===== src/rtl/sb_arbiter.sv =====
// sb_arbiter: two-master data-memory arbiter with sub-word loads and read-modify-write stores.
module sb_arbiter #(
    parameter int ADDR_W = 32,
    parameter bit RR_EN  = 1'b1
) (
    input  logic              clk,
    input  logic              rst,
    input  logic              m0_un_sign,
    input  logic [1:0]        m0_byte_mask,
    input  logic              m0_re,
    input  logic              m0_we,
    input  logic [ADDR_W-1:0] m0_addr,
    input  logic [31:0]       m0_wdata,
    output logic [31:0]       m0_rdata,
    output logic              m0_ack,
    input  logic              m1_un_sign,
    input  logic [1:0]        m1_byte_mask,
    input  logic              m1_re,
    input  logic              m1_we,
    input  logic [ADDR_W-1:0] m1_addr,
    input  logic [31:0]       m1_wdata,
    output logic [31:0]       m1_rdata,
    output logic              m1_ack,
    input  logic [31:0]       s_rdata,
    output logic              s_rw_o,
    output logic [ADDR_W-1:0] s_addr_o,
    output logic [31:0]       s_wdata_o,
    output logic              busy_o
);
    typedef enum logic [1:0] {IDLE, RD, RDW, WR} state_t;
    state_t state, state_n;
    logic              last, id, we, un;
    logic [1:0]        mk;
    logic [ADDR_W-1:0] addr;
    logic [31:0]       wdata;
    logic              req0, req1, gnt1, g_we, g_sub, ack, load_ack;
    logic [1:0]        g_mk;
    logic [4:0]        sh_b, sh_l;
    logic [31:0]       shifted, lane_m, merged, ext;
    logic [15:0]       half;
    always_comb begin
        req0    = m0_re | m0_we;
        req1    = m1_re | m1_we;
        gnt1    = req1 & (~req0 | (RR_EN & ~last));
        g_we    = gnt1 ? m1_we : m0_we;
        g_mk    = gnt1 ? m1_byte_mask : m0_byte_mask;
        g_sub   = (g_mk == 2'b01) | (g_mk == 2'b10);
        sh_b    = {addr[1:0], 3'b000};
        sh_l    = (mk == 2'b01) ? sh_b : {addr[1], 4'b0000};
        shifted = s_rdata >> sh_b;
        half    = addr[1] ? s_rdata[31:16] : s_rdata[15:0];
        ext     = (mk == 2'b01) ? {{24{shifted[7] & ~un}}, shifted[7:0]} :
                  (mk == 2'b10) ? {{16{half[15] & ~un}}, half} : s_rdata;
        // the merged word reuses the wdata register, so WR always drives wdata
        lane_m  = ((mk == 2'b01) ? 32'h0000_00FF : 32'h0000_FFFF) << sh_l;
        merged  = (s_rdata & ~lane_m) | ((wdata << sh_l) & lane_m);
    end
    always_comb begin
        state_n = state;
        unique case (state)
            IDLE: state_n = (req0 | req1) ? ((g_we & ~g_sub) ? WR : RD) : IDLE;
            RD:   state_n = RDW;
            RDW:  state_n = we ? WR : IDLE;
            WR:   state_n = IDLE;
        endcase
    end
    always_ff @(posedge clk) begin
        if (rst) begin
            state <= IDLE;
            last  <= 1'b1;
            id    <= 1'b0;
            we    <= 1'b0;
            un    <= 1'b0;
            mk    <= 2'b00;
            addr  <= '0;
            wdata <= '0;
        end else begin
            state <= state_n;
            if (state == IDLE && (req0 | req1)) begin
                id    <= gnt1;
                last  <= gnt1;
                we    <= g_we;
                un    <= gnt1 ? m1_un_sign : m0_un_sign;
                mk    <= g_mk;
                addr  <= gnt1 ? m1_addr : m0_addr;
                wdata <= gnt1 ? m1_wdata : m0_wdata;
            end
            if (state == RDW && we)
                wdata <= merged;
        end
    end
    // reset aborts at once: no ack and no write even in the cycle reset is seen
    always_comb begin
        ack       = ~rst & ((state == RDW & ~we) | (state == WR));
        load_ack  = ~rst & (state == RDW) & ~we;
        m0_ack    = ack & ~id;
        m1_ack    = ack & id;
        m0_rdata  = (load_ack & ~id) ? ext : 32'h0;
        m1_rdata  = (load_ack & id) ? ext : 32'h0;
        s_rw_o    = ~rst & (state == WR);
        s_addr_o  = (state != IDLE) ? {addr[ADDR_W-1:2], 2'b00} : '0;
        s_wdata_o = (state == WR) ? wdata : 32'h0;
        busy_o    = state != IDLE;
    end
endmodule


===== config.mk =====
export PLATFORM = ihp-sg13g2
export DESIGN_NAME = sb_arbiter
export DESIGN_NICKNAME = d
export VERILOG_FILES = /design/src/rtl/sb_arbiter.sv
export SDC_FILE = /design/constraint.sdc
export NUM_CORES = 1
export LEC_CHECK = 0
export BUFFER_PORTS_ARGS = -buffer_cell sg13g2_buf_2
export CORE_MARGIN = 20
export CORE_UTILIZATION = 25
export CTS_BUF_LIST = sg13g2_buf_8 sg13g2_buf_16
export DETAILED_ROUTE_END_ITERATION = 12
export PLACE_DENSITY = 0.52
export SYNTH_ARGS = -nofsm -noshare
export SYNTH_HDL_FRONTEND = slang
export SYNTH_SLANG_ARGS = --single-unit

===== constraint.sdc =====
create_clock -name clk -period 1.2 [get_ports clk]
set_clock_uncertainty 0.2 [all_clocks]
set_input_delay 0.06 -clock clk [delete_from_list [all_inputs] [get_ports clk]]
set_output_delay 0.06 -clock clk [all_outputs]
set_load 0.02 [all_outputs]

==> impl_metrics.py, run 1 <==
metrics = {
    "status": {
        "run_status": "finished with violations",
        "violations_in_the_final_reports": "max-fanout violations, negative setup slack",
    },
    "routing": {
        "avgViaCountPerCell": 5.35,
        "drt_iter0_markers": 480,
        "drt_pre_antenna_iters": 4,
        "metal2Wirelength_um": 23600,
        "route.detailed.wl_per_inst_um": 31.7,
        "route.metal3.wl_um": 20100,
        "routed-via-count": 7622,
        "route.top_layer_used": "Metal5",
        "ant_nets": 0,
        "finalWirelength_um": 45100,
        "route.detailed.drc": 0,
        "metal4_length_um": 1370,
    },
    "worst_hold_path": {
        "hold_class": "in -> reg",
        "hold_start": "m0_we",
        "min_path_cells": 7,
        "timing.hold.worst_endpoint": "we",
    },
    "setup_path": {
        "worstSetupStartpointType": "register",
        "timing.critical_path.slowest_stage_cell": "dfrbpq_2",
        "required_ps": 940,
        "setup.reg_to_reg.worst_slack_ps": -250,
        "r2r.worst_path.cells": 11,
        "worst-endpoint-arrival_ps": 1360,
        "endpoint_kind": "output port",
        "crit-reg2reg-capture": "wdata[2]",
        "path_max_fanout": 5,
        "worstReg2RegStart": "state[1]",
        "crit_chain": "buf_1, nor2b_2, nand2_2, buf_2, mux2_1, mux2_1, nor2b_1, buf_2",
        "crit_buf_inv": 3,
        "path_class": "reg -> out",
        "critical-path-top-delay-family": "buffers and inverters",
        "slowest_delay_ps": 200,
    },
    "clocking": {
        "clock_slew_at_the_register_clock_pins_of_the_worst_setup_and_hold_paths_ps": 30,
        "cts.htree.levels": 4,
        "tritoncts_clock_tree": "done",
        "tritoncts.num_buffers": 17,
        "ctsRootBufferMaster": "buf_8",
        "clock_path_buffers": 2,
        "clock-sinks": 72,
        "source_to_sink_clock_delay_at_the_later_pin_of_the_worst_skew_pair_ps": 290,
    },
    "sta": {
        "unrepaired_setup_endpoints_after_global_routing": "yes",
        "max_slew_headroom_pct": 87.8,
        "worst_hold_slack_ps": 10.8,
        "period_utilization_post_route_pct": 135,
        "final_setup_margin_ps": -425,
        "tightestPinTransition_ps": 307,
        "number_of_failing_hold_endpoints_at_the_final_stage": 0,
        "fmax_ghz": 0.615,
        "fanout_violations": 1,
        "slew_viol_final": 0,
        "setup_violations": 202,
        "period_minus_slack_ps": 1620,
    },
    "global_route": {
        "via_count_of_the_first_global_routing_pass": 8072,
        "track_usage_pct": 9.37,
        "initial_antenna_violation_count": 0,
        "grt-ovfl-total": 0,
        "wire_length_of_the_first_global_routing_pass_um": 63100,
        "pin_count_of_the_biggest_net_entering_global_routing": 17,
    },
    "floorplanning": {
        "num_tap_cells": 0,
        "placement_rows": 53,
        "die_width_um": 246,
        "die_h_um": 246,
        "floorplan.initialDensity_pct": 25.7,
        "core-area_mm2": 0.0412,
        "die_outline_area_mm2": 0.0604,
        "io_pins": 304,
    },
    "synthesis": {
        "seq_area_frac_synth_pct": 33.3,
        "fraction_of_the_mapped_netlist_area_in_compound_gates_pct": 13.6,
        "post_synth_and_or_nand_nor_area_fraction_pct": 23.8,
        "syn-instance-count": 720,
        "post-synth-top-area-fraction_pct": 33.3,
        "synth.mux.area_fraction_pct": 19.1,
        "synth_top_cells_by_area": "dfrbpq_1 33%, mux2_1 15%, nor2_1 6.6%",
        "yosys_reg_bits": 72,
        "yosys.area_share.xor_xnor_pct": 0.274,
        "synth_largest_area_cell": "dfrbpq_1",
        "dominant_combinational_cell_family_by_area_after_synthesis": "simple AND/OR/NAND/NOR gates",
        "yosysWarningCount": 1,
        "synth_area_mm2": 0.0106,
        "synth.avg_cell_area_um2": 14.7,
        "synth_cell_types": 36,
    },
    "power_and_ir_drop": {
        "power.ir.vdd_worst_v": 0.00648,
        "p_per_area_mw_per_mm2": 557,
        "power.leakage_nw": 1450,
    },
    "cells_and_area": {
        "mostFrequentLayoutCell": "buf_2",
        "finalNetCount": 1590,
        "layout_common_cells": "246 x buf_2, 168 x dlygate4sd3_1, 134 x buf_8",
        "diodes": 0,
        "synthToLayoutAreaGrowth_pct": 113,
        "layout-drive-gt1-share_pct": 47.5,
    },
    "placed_design": {
        "place.gp.congestion": 0.631,
        "port-buffer-count": 301,
        "pre_cts_slack_ps": -344,
        "place.detailed.hpwl_um": 31900,
    },
    "job": {
        "max_cap_viols": 0,
    },
}
[how the worst max path moves through the flow]
stage,endpoint,slack (ps),startpoint,cells after the start
after CTS,m1_rdata[2],-420,mk[0],8
after detailed placement,wdata[19],-340,m0_we,9
after floorplan,m0_rdata[15],-30,addr[1],6
after global placement,state[1],-180,m0_we,9
final,m0_rdata[1],-420,mk[0],8
after global routing,m1_rdata[5],-530,mk[0],8
[final cells by class]
| cell class | count | area (µm²) |
|---|---|---|
| fill | 2176 | 18600 |
| inverter | 29 | 163 |
| clock buffer | 17 | 749 |
| sequential | 72 | 3540 |
| multi-input combinational | 548 | 6960 |
| tie | 74 | 537 |
| clock inverter | 8 | 43.5 |
| timing repair buffer | 676 | 10600 |
[logic make-up (layout without fill, tap and decap cells)]
kind of cell | count (synthesis) | in the layout
AO/OA/AOI/OAI | 149 | 149
multiplexers | 102 | 102
flip-flops | 72 | 72
AND/OR/NAND/NOR | 295 | 295
XOR/XNOR | 2 | 2
other | 2 | 74
buffers and inverters | 98 | 730
[synth_stat cells, drive strengths merged]
cell type,count
nor2,100
mux2,94
dfrbpq,72
buf,69
a21oi,64
and2,64
o21ai,51
nor3,47
nor2b,30
inv,29
a22oi,26
nand2,23
nand3,9
nor4,9
mux4,8
a221oi,7
nand2b,6
or2,5
nand3b,2
xnor2,2
a21o,1
tiehi,1
tielo,1
[registers in the layout, summed over array words and instances, names as in the netlist]
register	flops
addr	32
wdata	32
mk	2
state	2
id	1
last	1
un	1
we	1
[through the flow]
step           cell area [µm²]  util [%]  cells  power (W)  setup TNS (ps)
5_1_grt                  22600      54.9   1424     0.0131          -60590
3_3_place_gp             15100      36.8   1186    0.00755          -14900
4_1_cts                  21400      52.0   1414     0.0121          -44770
6_report                 22600      54.9   1424     0.0126          -45160
2_1_floorplan            11400         -    792    0.00618            -833
3_5_place_dp             15200      36.8   1187    0.00757          -18580
[worst reg2reg max path, stage delays in order (launching register included)]
cell and delay, ps:
dfrbpq_2 190, buf_8 70, buf_8 60, buf_8 60
buf_8 60, buf_8 60, nand3b_1 110, or2_2 190
inv_2 40, a21oi_2 90, buf_8 100, o21ai_1 80
[per-layer routing]
metal   GRT usage (%)  up-vias
Metal2           22.6     3532
Metal1              -     3876
Metal4          0.266        4
Metal3           15.4      210
Metal5              0        -
[power by group]
| part | switching (W) | internal [W] | total [W] |
|---|---|---|---|
| clock | 0.000872 | 0.00201 | 0.00289 |
| combinational | 0.00227 | 0.00338 | 0.00565 |
| sequential | 0.000198 | 0.00384 | 0.00404 |
| total | 0.00334 | 0.00924 | 0.0126 |
[timing repair]
| action | CTS | global route |
|---|---|---|
| gates resized for setup | 268 | 130 |
| endpoints found under the hold margin | 69 | 0 |
| pin swaps | 114 | 40 |
| setup buffers | 39 | 15 |
| hold buffers | 168 | 0 |
| endpoints found under the setup margin | 200 | 202 |
(Power assumes the default switching activity.)
==> run 2: changes to the inputs <==
- PLACE_DENSITY: 0.52 -> 0.55
==> impl_metrics.py, run 2 (synthesized netlist as in run 1, its figures left out) <==
metrics = {
    "cells_and_area": {
        "finalNetCount": 1575,
        "layout-drive-gt1-share_pct": 48.5,
        "diodes": 0,
        "layout_common_cells": "236 x buf_2, 170 x dlygate4sd3_1, 142 x buf_8",
        "fillCellCount": 2159,
        "mostFrequentLayoutCell": "buf_2",
        "finalNonFillerCells": 1409,
        "finalCoreUtilization_pct": 54.8,
        "largestRegisters": "addr x32, wdata x32",
        "synthToLayoutAreaGrowth_pct": 113,
    },
    "clocking": {
        "clock_slew_at_the_register_clock_pins_of_the_worst_setup_and_hold_paths_ps": 30,
        "tritoncts_clock_tree": "done",
        "source_to_sink_clock_delay_at_the_later_pin_of_the_worst_skew_pair_ps": 300,
        "tritoncts.num_buffers": 17,
        "clock_path_buffers": 2,
        "clock-sinks": 72,
        "ctsRootBufferMaster": "buf_8",
        "cts.htree.levels": 4,
    },
    "sta": {
        "final_setup_margin_ps": -396,
        "unrepaired_setup_endpoints_after_global_routing": "yes",
        "setup_violations": 201,
        "tightestPinTransition_ps": 250,
        "number_of_failing_hold_endpoints_at_the_final_stage": 2,
        "period_minus_slack_ps": 1600,
        "fmax_ghz": 0.627,
        "slew_viol_final": 0,
        "fanout_violations": 1,
        "max_slew_headroom_pct": 90.0,
        "worst_hold_slack_ps": -2.35,
        "period_utilization_post_route_pct": 133,
    },
    "setup_path": {
        "required_ps": 940,
        "crit_chain": "buf_1, nor2b_2, nand2_2, buf_4, mux2_1, mux2_1, nor2b_1, buf_2",
        "path_max_fanout": 8,
        "timing.critical_path.slowest_stage_cell": "dfrbpq_1",
        "path_class": "reg -> out",
        "cpMostUsedCell": "mux2_1",
        "worst-endpoint-arrival_ps": 1340,
        "endpoint_kind": "output port",
        "slowest_delay_ps": 170,
        "worstSetupStartpointType": "register",
    },
    "status": {
        "violations_in_the_final_reports": "negative hold slack, max-fanout violations, negative setup slack",
        "run_status": "finished with violations",
    },
    "placed_design": {
        "place.detailed.hpwl_um": 31900,
        "dp.cells": 1180,
        "place.gp.congestion": 0.636,
        "pre_cts_slack_ps": -189,
        "port-buffer-count": 301,
    },
    "floorplanning": {
        "floorplan.initialDensity_pct": 25.7,
        "io_pins": 304,
        "die_outline_area_mm2": 0.0604,
        "die_h_um": 246,
        "core-area_mm2": 0.0412,
        "placement_rows": 53,
        "die_width_um": 246,
        "num_tap_cells": 0,
    },
    "power_and_ir_drop": {
        "power.leakage_nw": 1460,
        "post-layout-total-power_w": 0.0126,
        "p_per_area_mw_per_mm2": 560,
        "power.ir.vdd_worst_v": 0.00849,
    },
    "routing": {
        "drt_pre_antenna_iters": 4,
        "metal2Wirelength_um": 23700,
        "avgViaCountPerCell": 5.43,
        "route.detailed.wl_per_inst_um": 32.1,
        "route.detailed.drc": 0,
        "ant_nets": 0,
        "route.metal3.wl_um": 20000,
        "routed-via-count": 7647,
        "finalWirelength_um": 45200,
        "metal4_length_um": 1530,
        "drt_iter0_markers": 400,
    },
    "global_route": {
        "wire_length_of_the_first_global_routing_pass_um": 64200,
        "pin_count_of_the_biggest_net_entering_global_routing": 17,
        "track_usage_pct": 9.51,
        "initial_antenna_violation_count": 0,
        "via_count_of_the_first_global_routing_pass": 8242,
        "grt-ovfl-total": 0,
    },
    "job": {
        "max_cap_viols": 0,
    },
    "worst_hold_path": {
        "hold_class": "in -> reg",
    },
}
run 2: cell count changes in the layout (fill, tap and decap cells not counted), moves of 6 or more:
cell,before,now
buf_1,72,60
buf_2,246,236
nor3_1,15,9
nor3_2,32,38
nor2_1,37,17
nor2_2,63,83
buf_8,134,142
run 2: layout make-up:
class | count | area [µm²] | share of cell area (%)
Clock inverter | 8 | 43.5 | 0.193
Inverter | 29 | 160 | 0.708
Multi-Input combinational cell | 548 | 7040 | 31.2
Clock buffer | 17 | 749 | 3.32
Sequential cell | 72 | 3530 | 15.7
Tie cell | 74 | 537 | 2.38
Timing Repair Buffer | 661 | 10500 | 46.5
run 2: worst paths after layout:
kind             from     endpoint  slack (ps)  cells after the start
min reg2reg  addr[24]     addr[24]         110                      2
max             mk[0]  m0_rdata[3]        -400                      8
max reg2reg  state[0]     wdata[4]        -260                      9
min               rst     addr[21]          -2                      4
run 2: stage by stage:
step,hold slack [ps],area (µm²),TNS [ps]
2_1_floorplan,-0.659,11400,-833
3_3_place_gp,95.1,15200,-10860
3_5_place_dp,97.1,15200,-12940
4_1_cts,0.324,21500,-42920
5_1_grt,17.5,22500,-60640
6_report,-2.35,22500,-45930
run 2: report_power, final:
| group | switching [W] | internal (W) |
|---|---|---|
| clock | 0.000902 | 0.00201 |
| sequential | 0.000193 | 0.00384 |
| combinational | 0.00230 | 0.00338 |
| total | 0.00339 | 0.00924 |
run 2: critical path: cells and delay by family (launching register included):
kind                   cells  cell delay, ps
and+or+nand+nor            3             280
DFF                        1             170
buffers and inverters      3             330
muxes                      2             250
run 2: repair_timing:
item                                    in CTS  in global routing
hold endpoints to repair                    71                  0
gates cloned                                 0                  0
setup buffers                               29                 12
endpoints found under the setup margin     198                201
pin swaps                                   75                 57
resized for setup                          290                109
hold buffers                               170                  0
run 2: per-layer routing:
metal   GRT usage [%]  vias to the layer above  share of wire, %
Metal5              0                        -                 0
Metal4          0.475                        0               3.4
Metal3           15.3                      208                44
Metal2           23.2                     3591                52
Metal1              -                     3848                 -
==> run 3: changes to the inputs <==
- CORE_MARGIN: 20 -> 22
- CORE_UTILIZATION: 25 -> 45
- CTS_CLUSTER_DIAMETER: default -> 100
- PLACE_DENSITY: 0.55 -> 0.86
==> impl_metrics.py, run 3 <==
metrics = {
    "placed_design": {
        "dp.cells": 1170,
        "place.detailed.hpwl_um": 29100,
        "port-buffer-count": 301,
        "place.gp.congestion": 0.634,
        "dpl_cell_area_mm2": 0.0149,
        "pre_cts_slack_ps": -136,
    },
    "synthesis": {
        "synth_top_cells_by_area": "dfrbpq_1 33%, mux2_1 15%, nor2_1 6.6%",
        "ranking_of_synthesized_cells_by_instance_count": "96 x nor2_1, 85 x mux2_1, 72 x dfrbpq_1, 64 x and2_1, 63 x a21oi_1",
        "yosys.area_share.xor_xnor_pct": 0.274,
        "synth.mux.area_fraction_pct": 19.1,
        "yosys_reg_bits": 72,
        "synth_largest_area_cell": "dfrbpq_1",
        "synth_area_mm2": 0.0106,
        "synth.avg_cell_area_um2": 14.7,
        "post-synth-top-area-fraction_pct": 33.3,
        "seq_area_frac_synth_pct": 33.3,
        "post_synth_and_or_nand_nor_area_fraction_pct": 23.8,
        "dominant_combinational_cell_family_by_area_after_synthesis": "simple AND/OR/NAND/NOR gates",
        "fraction_of_the_mapped_netlist_area_in_compound_gates_pct": 13.6,
        "syn-instance-count": 720,
        "yosys.cell_count.top_type": "nor2_1",
        "ys_flop_type": "dfrbpq_1",
        "synth_cell_types": 36,
        "yosysWarningCount": 1,
    },
    "status": {
        "run_status": "aborted with a tool error",
        "firstError": "[ERROR DPL-0038] Utilization greater than 100%, impossible to legalize",
        "last_stage_the_flow_got_to": "5_1_grt",
    },
    "sta": {
        "timing.repair.worst_endpoint_type": "primary output",
        "globalroute.repair_timing.worst_endpoint": "m0_rdata[31]",
    },
    "clocking": {
        "tritoncts.num_buffers": 17,
        "clock_path_buffers": 2,
        "clock-sinks": 72,
        "cts.htree.levels": 4,
        "ctsRootBufferMaster": "buf_8",
    },
    "floorplanning": {
        "io_pins": 304,
        "die_width_um": 197,
        "floorplan.initialDensity_pct": 45.7,
        "placement_rows": 40,
        "die_h_um": 197,
    },
    "global_route": {
        "pin_count_of_the_biggest_net_entering_global_routing": 17,
    },
}
[run 3: what timing repair did]
item                                    in CTS
resized for setup                          286
setup buffers                               54
hold endpoints to repair                    69
endpoints found under the setup margin     191
pin swaps                                  123
hold buffers                               169
[run 3: logic make-up after synthesis]
kind of cell           count (synthesis)
AO/OA/AOI/OAI                        149
XOR/XNOR                               2
buffers and inverters                 98
flip-flops                            72
multiplexers                         102
other                                  2
AND/OR/NAND/NOR                      295
[run 3: per-stage QoR]
stage | util (%) | hold WS (ps)
CTS | 93.8 | 33.1
detailed placement | 64.4 | 98.6
global placement | 64.4 | 89.3
floorplan | - | -0.659
==> run 4: changes to the inputs <==
- CORE_UTILIZATION: 45 -> 30
- CTS_BUF_LIST: sg13g2_buf_8 sg13g2_buf_16 -> default
- CTS_CLUSTER_DIAMETER: 100 -> default
- PLACE_DENSITY: 0.86 -> default
- PLACE_DENSITY_LB_ADDON: default -> 0.15
- clock period: 1.2 -> 1.56 ns (I/O delays scaled with it)
==> impl_metrics.py, run 4 (synthesized netlist as in run 1, its figures left out) <==
metrics = {
    "setup_path": {
        "required_ps": 1280,
        "worstSetupStartpointType": "register",
        "worstReg2RegStart": "last",
        "timing.critical_path.slowest_stage_cell": "dfrbpq_2",
        "worst-endpoint-arrival_ps": 1380,
        "endpoint_kind": "output port",
        "crit_chain": "buf_2, nor2b_2, nand2_2, buf_8, buf_16, mux2_1, a21oi_2, nor2_2, buf_2",
        "path_class": "reg -> out",
        "slowest_delay_ps": 190,
        "cpMostUsedCell": "buf_2",
        "setup.reg_to_reg.worst_slack_ps": 90,
        "cp-startpoint": "mk[0]",
        "path_max_fanout": 7,
    },
    "clocking": {
        "tritoncts_clock_tree": "done",
        "cts.htree.levels": 4,
        "ctsRootBufferMaster": "buf_8",
        "tritoncts.num_buffers": 17,
        "clock_slew_at_the_register_clock_pins_of_the_worst_setup_and_hold_paths_ps": 30,
        "source_to_sink_clock_delay_at_the_later_pin_of_the_worst_skew_pair_ps": 300,
        "clock-sinks": 72,
        "clock_path_buffers": 2,
    },
    "routing": {
        "avgViaCountPerCell": 5.39,
        "metal4_length_um": 1150,
        "finalWirelength_um": 41100,
        "drt_iter0_markers": 400,
        "routed-via-count": 7213,
        "route.detailed.drc": 0,
        "drt_pre_antenna_iters": 6,
        "metal2Wirelength_um": 22800,
        "route.metal3.wl_um": 17200,
        "ant_nets": 0,
        "route.detailed.wl_per_inst_um": 30.7,
    },
    "global_route": {
        "track_usage_pct": 9.85,
        "pin_count_of_the_biggest_net_entering_global_routing": 17,
        "wire_length_of_the_first_global_routing_pass_um": 58800,
        "via_count_of_the_first_global_routing_pass": 7489,
        "initial_antenna_violation_count": 0,
        "grt-ovfl-total": 0,
    },
    "placed_design": {
        "place.detailed.hpwl_um": 30800,
        "place.gp.congestion": 0.603,
        "dpl_cell_area_mm2": 0.0139,
        "dp.cells": 1126,
        "port-buffer-count": 301,
    },
    "sta": {
        "period_minus_slack_ps": 1660,
        "tightestPinTransition_ps": 409,
        "period_utilization_post_route_pct": 106,
        "fmax_ghz": 0.602,
        "fanout_violations": 1,
        "final_setup_margin_ps": -100,
        "number_of_failing_hold_endpoints_at_the_final_stage": 1,
        "setup-tns-final_ps": -3640,
        "worst_hold_slack_ps": -1.58,
        "unrepaired_setup_endpoints_after_global_routing": "yes",
        "max_slew_headroom_pct": 83.7,
        "setup_violations": 60,
        "slew_viol_final": 0,
    },
    "power_and_ir_drop": {
        "p_per_area_mw_per_mm2": 439,
        "post-layout-total-power_w": 0.00816,
        "power.leakage_nw": 1190,
        "power.ir.vdd_worst_v": 0.00725,
    },
    "cells_and_area": {
        "mostFrequentLayoutCell": "buf_2",
        "finalNonFillerCells": 1339,
        "layout-drive-gt1-share_pct": 34.3,
        "final_area_mm2": 0.0186,
        "finalNetCount": 1505,
        "synthToLayoutAreaGrowth_pct": 75.3,
        "diodes": 0,
        "layout_common_cells": "301 x buf_2, 171 x dlygate4sd3_1, 87 x nor2_1",
        "largestRegisters": "addr x32, wdata x32",
    },
    "floorplanning": {
        "num_tap_cells": 0,
        "floorplan.initialDensity_pct": 30.5,
        "die_width_um": 232,
        "die_outline_area_mm2": 0.0538,
        "io_pins": 304,
        "die_h_um": 232,
        "core-area_mm2": 0.0348,
        "placement_rows": 49,
    },
    "status": {
        "violations_in_the_final_reports": "negative hold slack, max-fanout violations, negative setup slack",
        "run_status": "finished with violations",
    },
    "worst_hold_path": {
        "hold_class": "in -> reg",
        "hold_start": "rst",
    },
    "job": {
        "max_cap_viols": 0,
    },
}
## run 4: path summary, 6_finish.rpt
path | to | cells past startpoint
worst max-delay path | m0_rdata[14] | 9
worst min-delay path | wdata[8] | 5
worst max register to register | addr[26] | 7
worst min register to register | addr[31] | 2
## run 4: final cells by class
class                      instances  area, µm²
timing repair buffer             591       7220
clock inverter                     8       43.5
sequential                        72       3540
inverter                          29        160
fill                            1966      16200
multi-input combinational        548       6320
clock buffer                      17        749
tie                               74        537
## run 4: per-layer routing
| metal | GRT usage (%) | vias to the layer above | share of wire (%) |
|---|---|---|---|
| Metal1 | - | 3708 | - |
| Metal2 | 25.4 | 3334 | 55 |
| Metal3 | 15.1 | 169 | 42 |
| Metal4 | 0.0894 | 2 | 2.8 |
| Metal5 | 0 | - | 0.0097 |
## run 4: per-stage QoR
stage	utilization, %	worst slack [ps]
2_1_floorplan	-	263
5_1_grt	53.4	-166
6_report	53.4	-100
3_5_place_dp	40.0	55.6
4_1_cts	52.5	-80.7
3_3_place_gp	40.0	83.1
## run 4: critical path: cells and delay by family, from the launching register on
| kind | cells | cell delay [ps] |
|---|---|---|
| simple gates | 3 | 280 |
| compound gates | 1 | 90 |
| flops | 1 | 190 |
| buf+inv | 4 | 400 |
| mux | 1 | 130 |
## run 4: power breakdown
group	switching, W	internal (W)	total (W)
registers	0.000151	0.00296	0.00311
logic	0.00137	0.00147	0.00284
clock network	0.000660	0.00155	0.00221
## run 4: repair_timing
action	CTS	global route
hold buffers	171	0
pin swaps	14	11
endpoints found under the hold margin	72	0
setup endpoints to repair	84	132
gates resized for setup	93	40
setup buffers	12	5
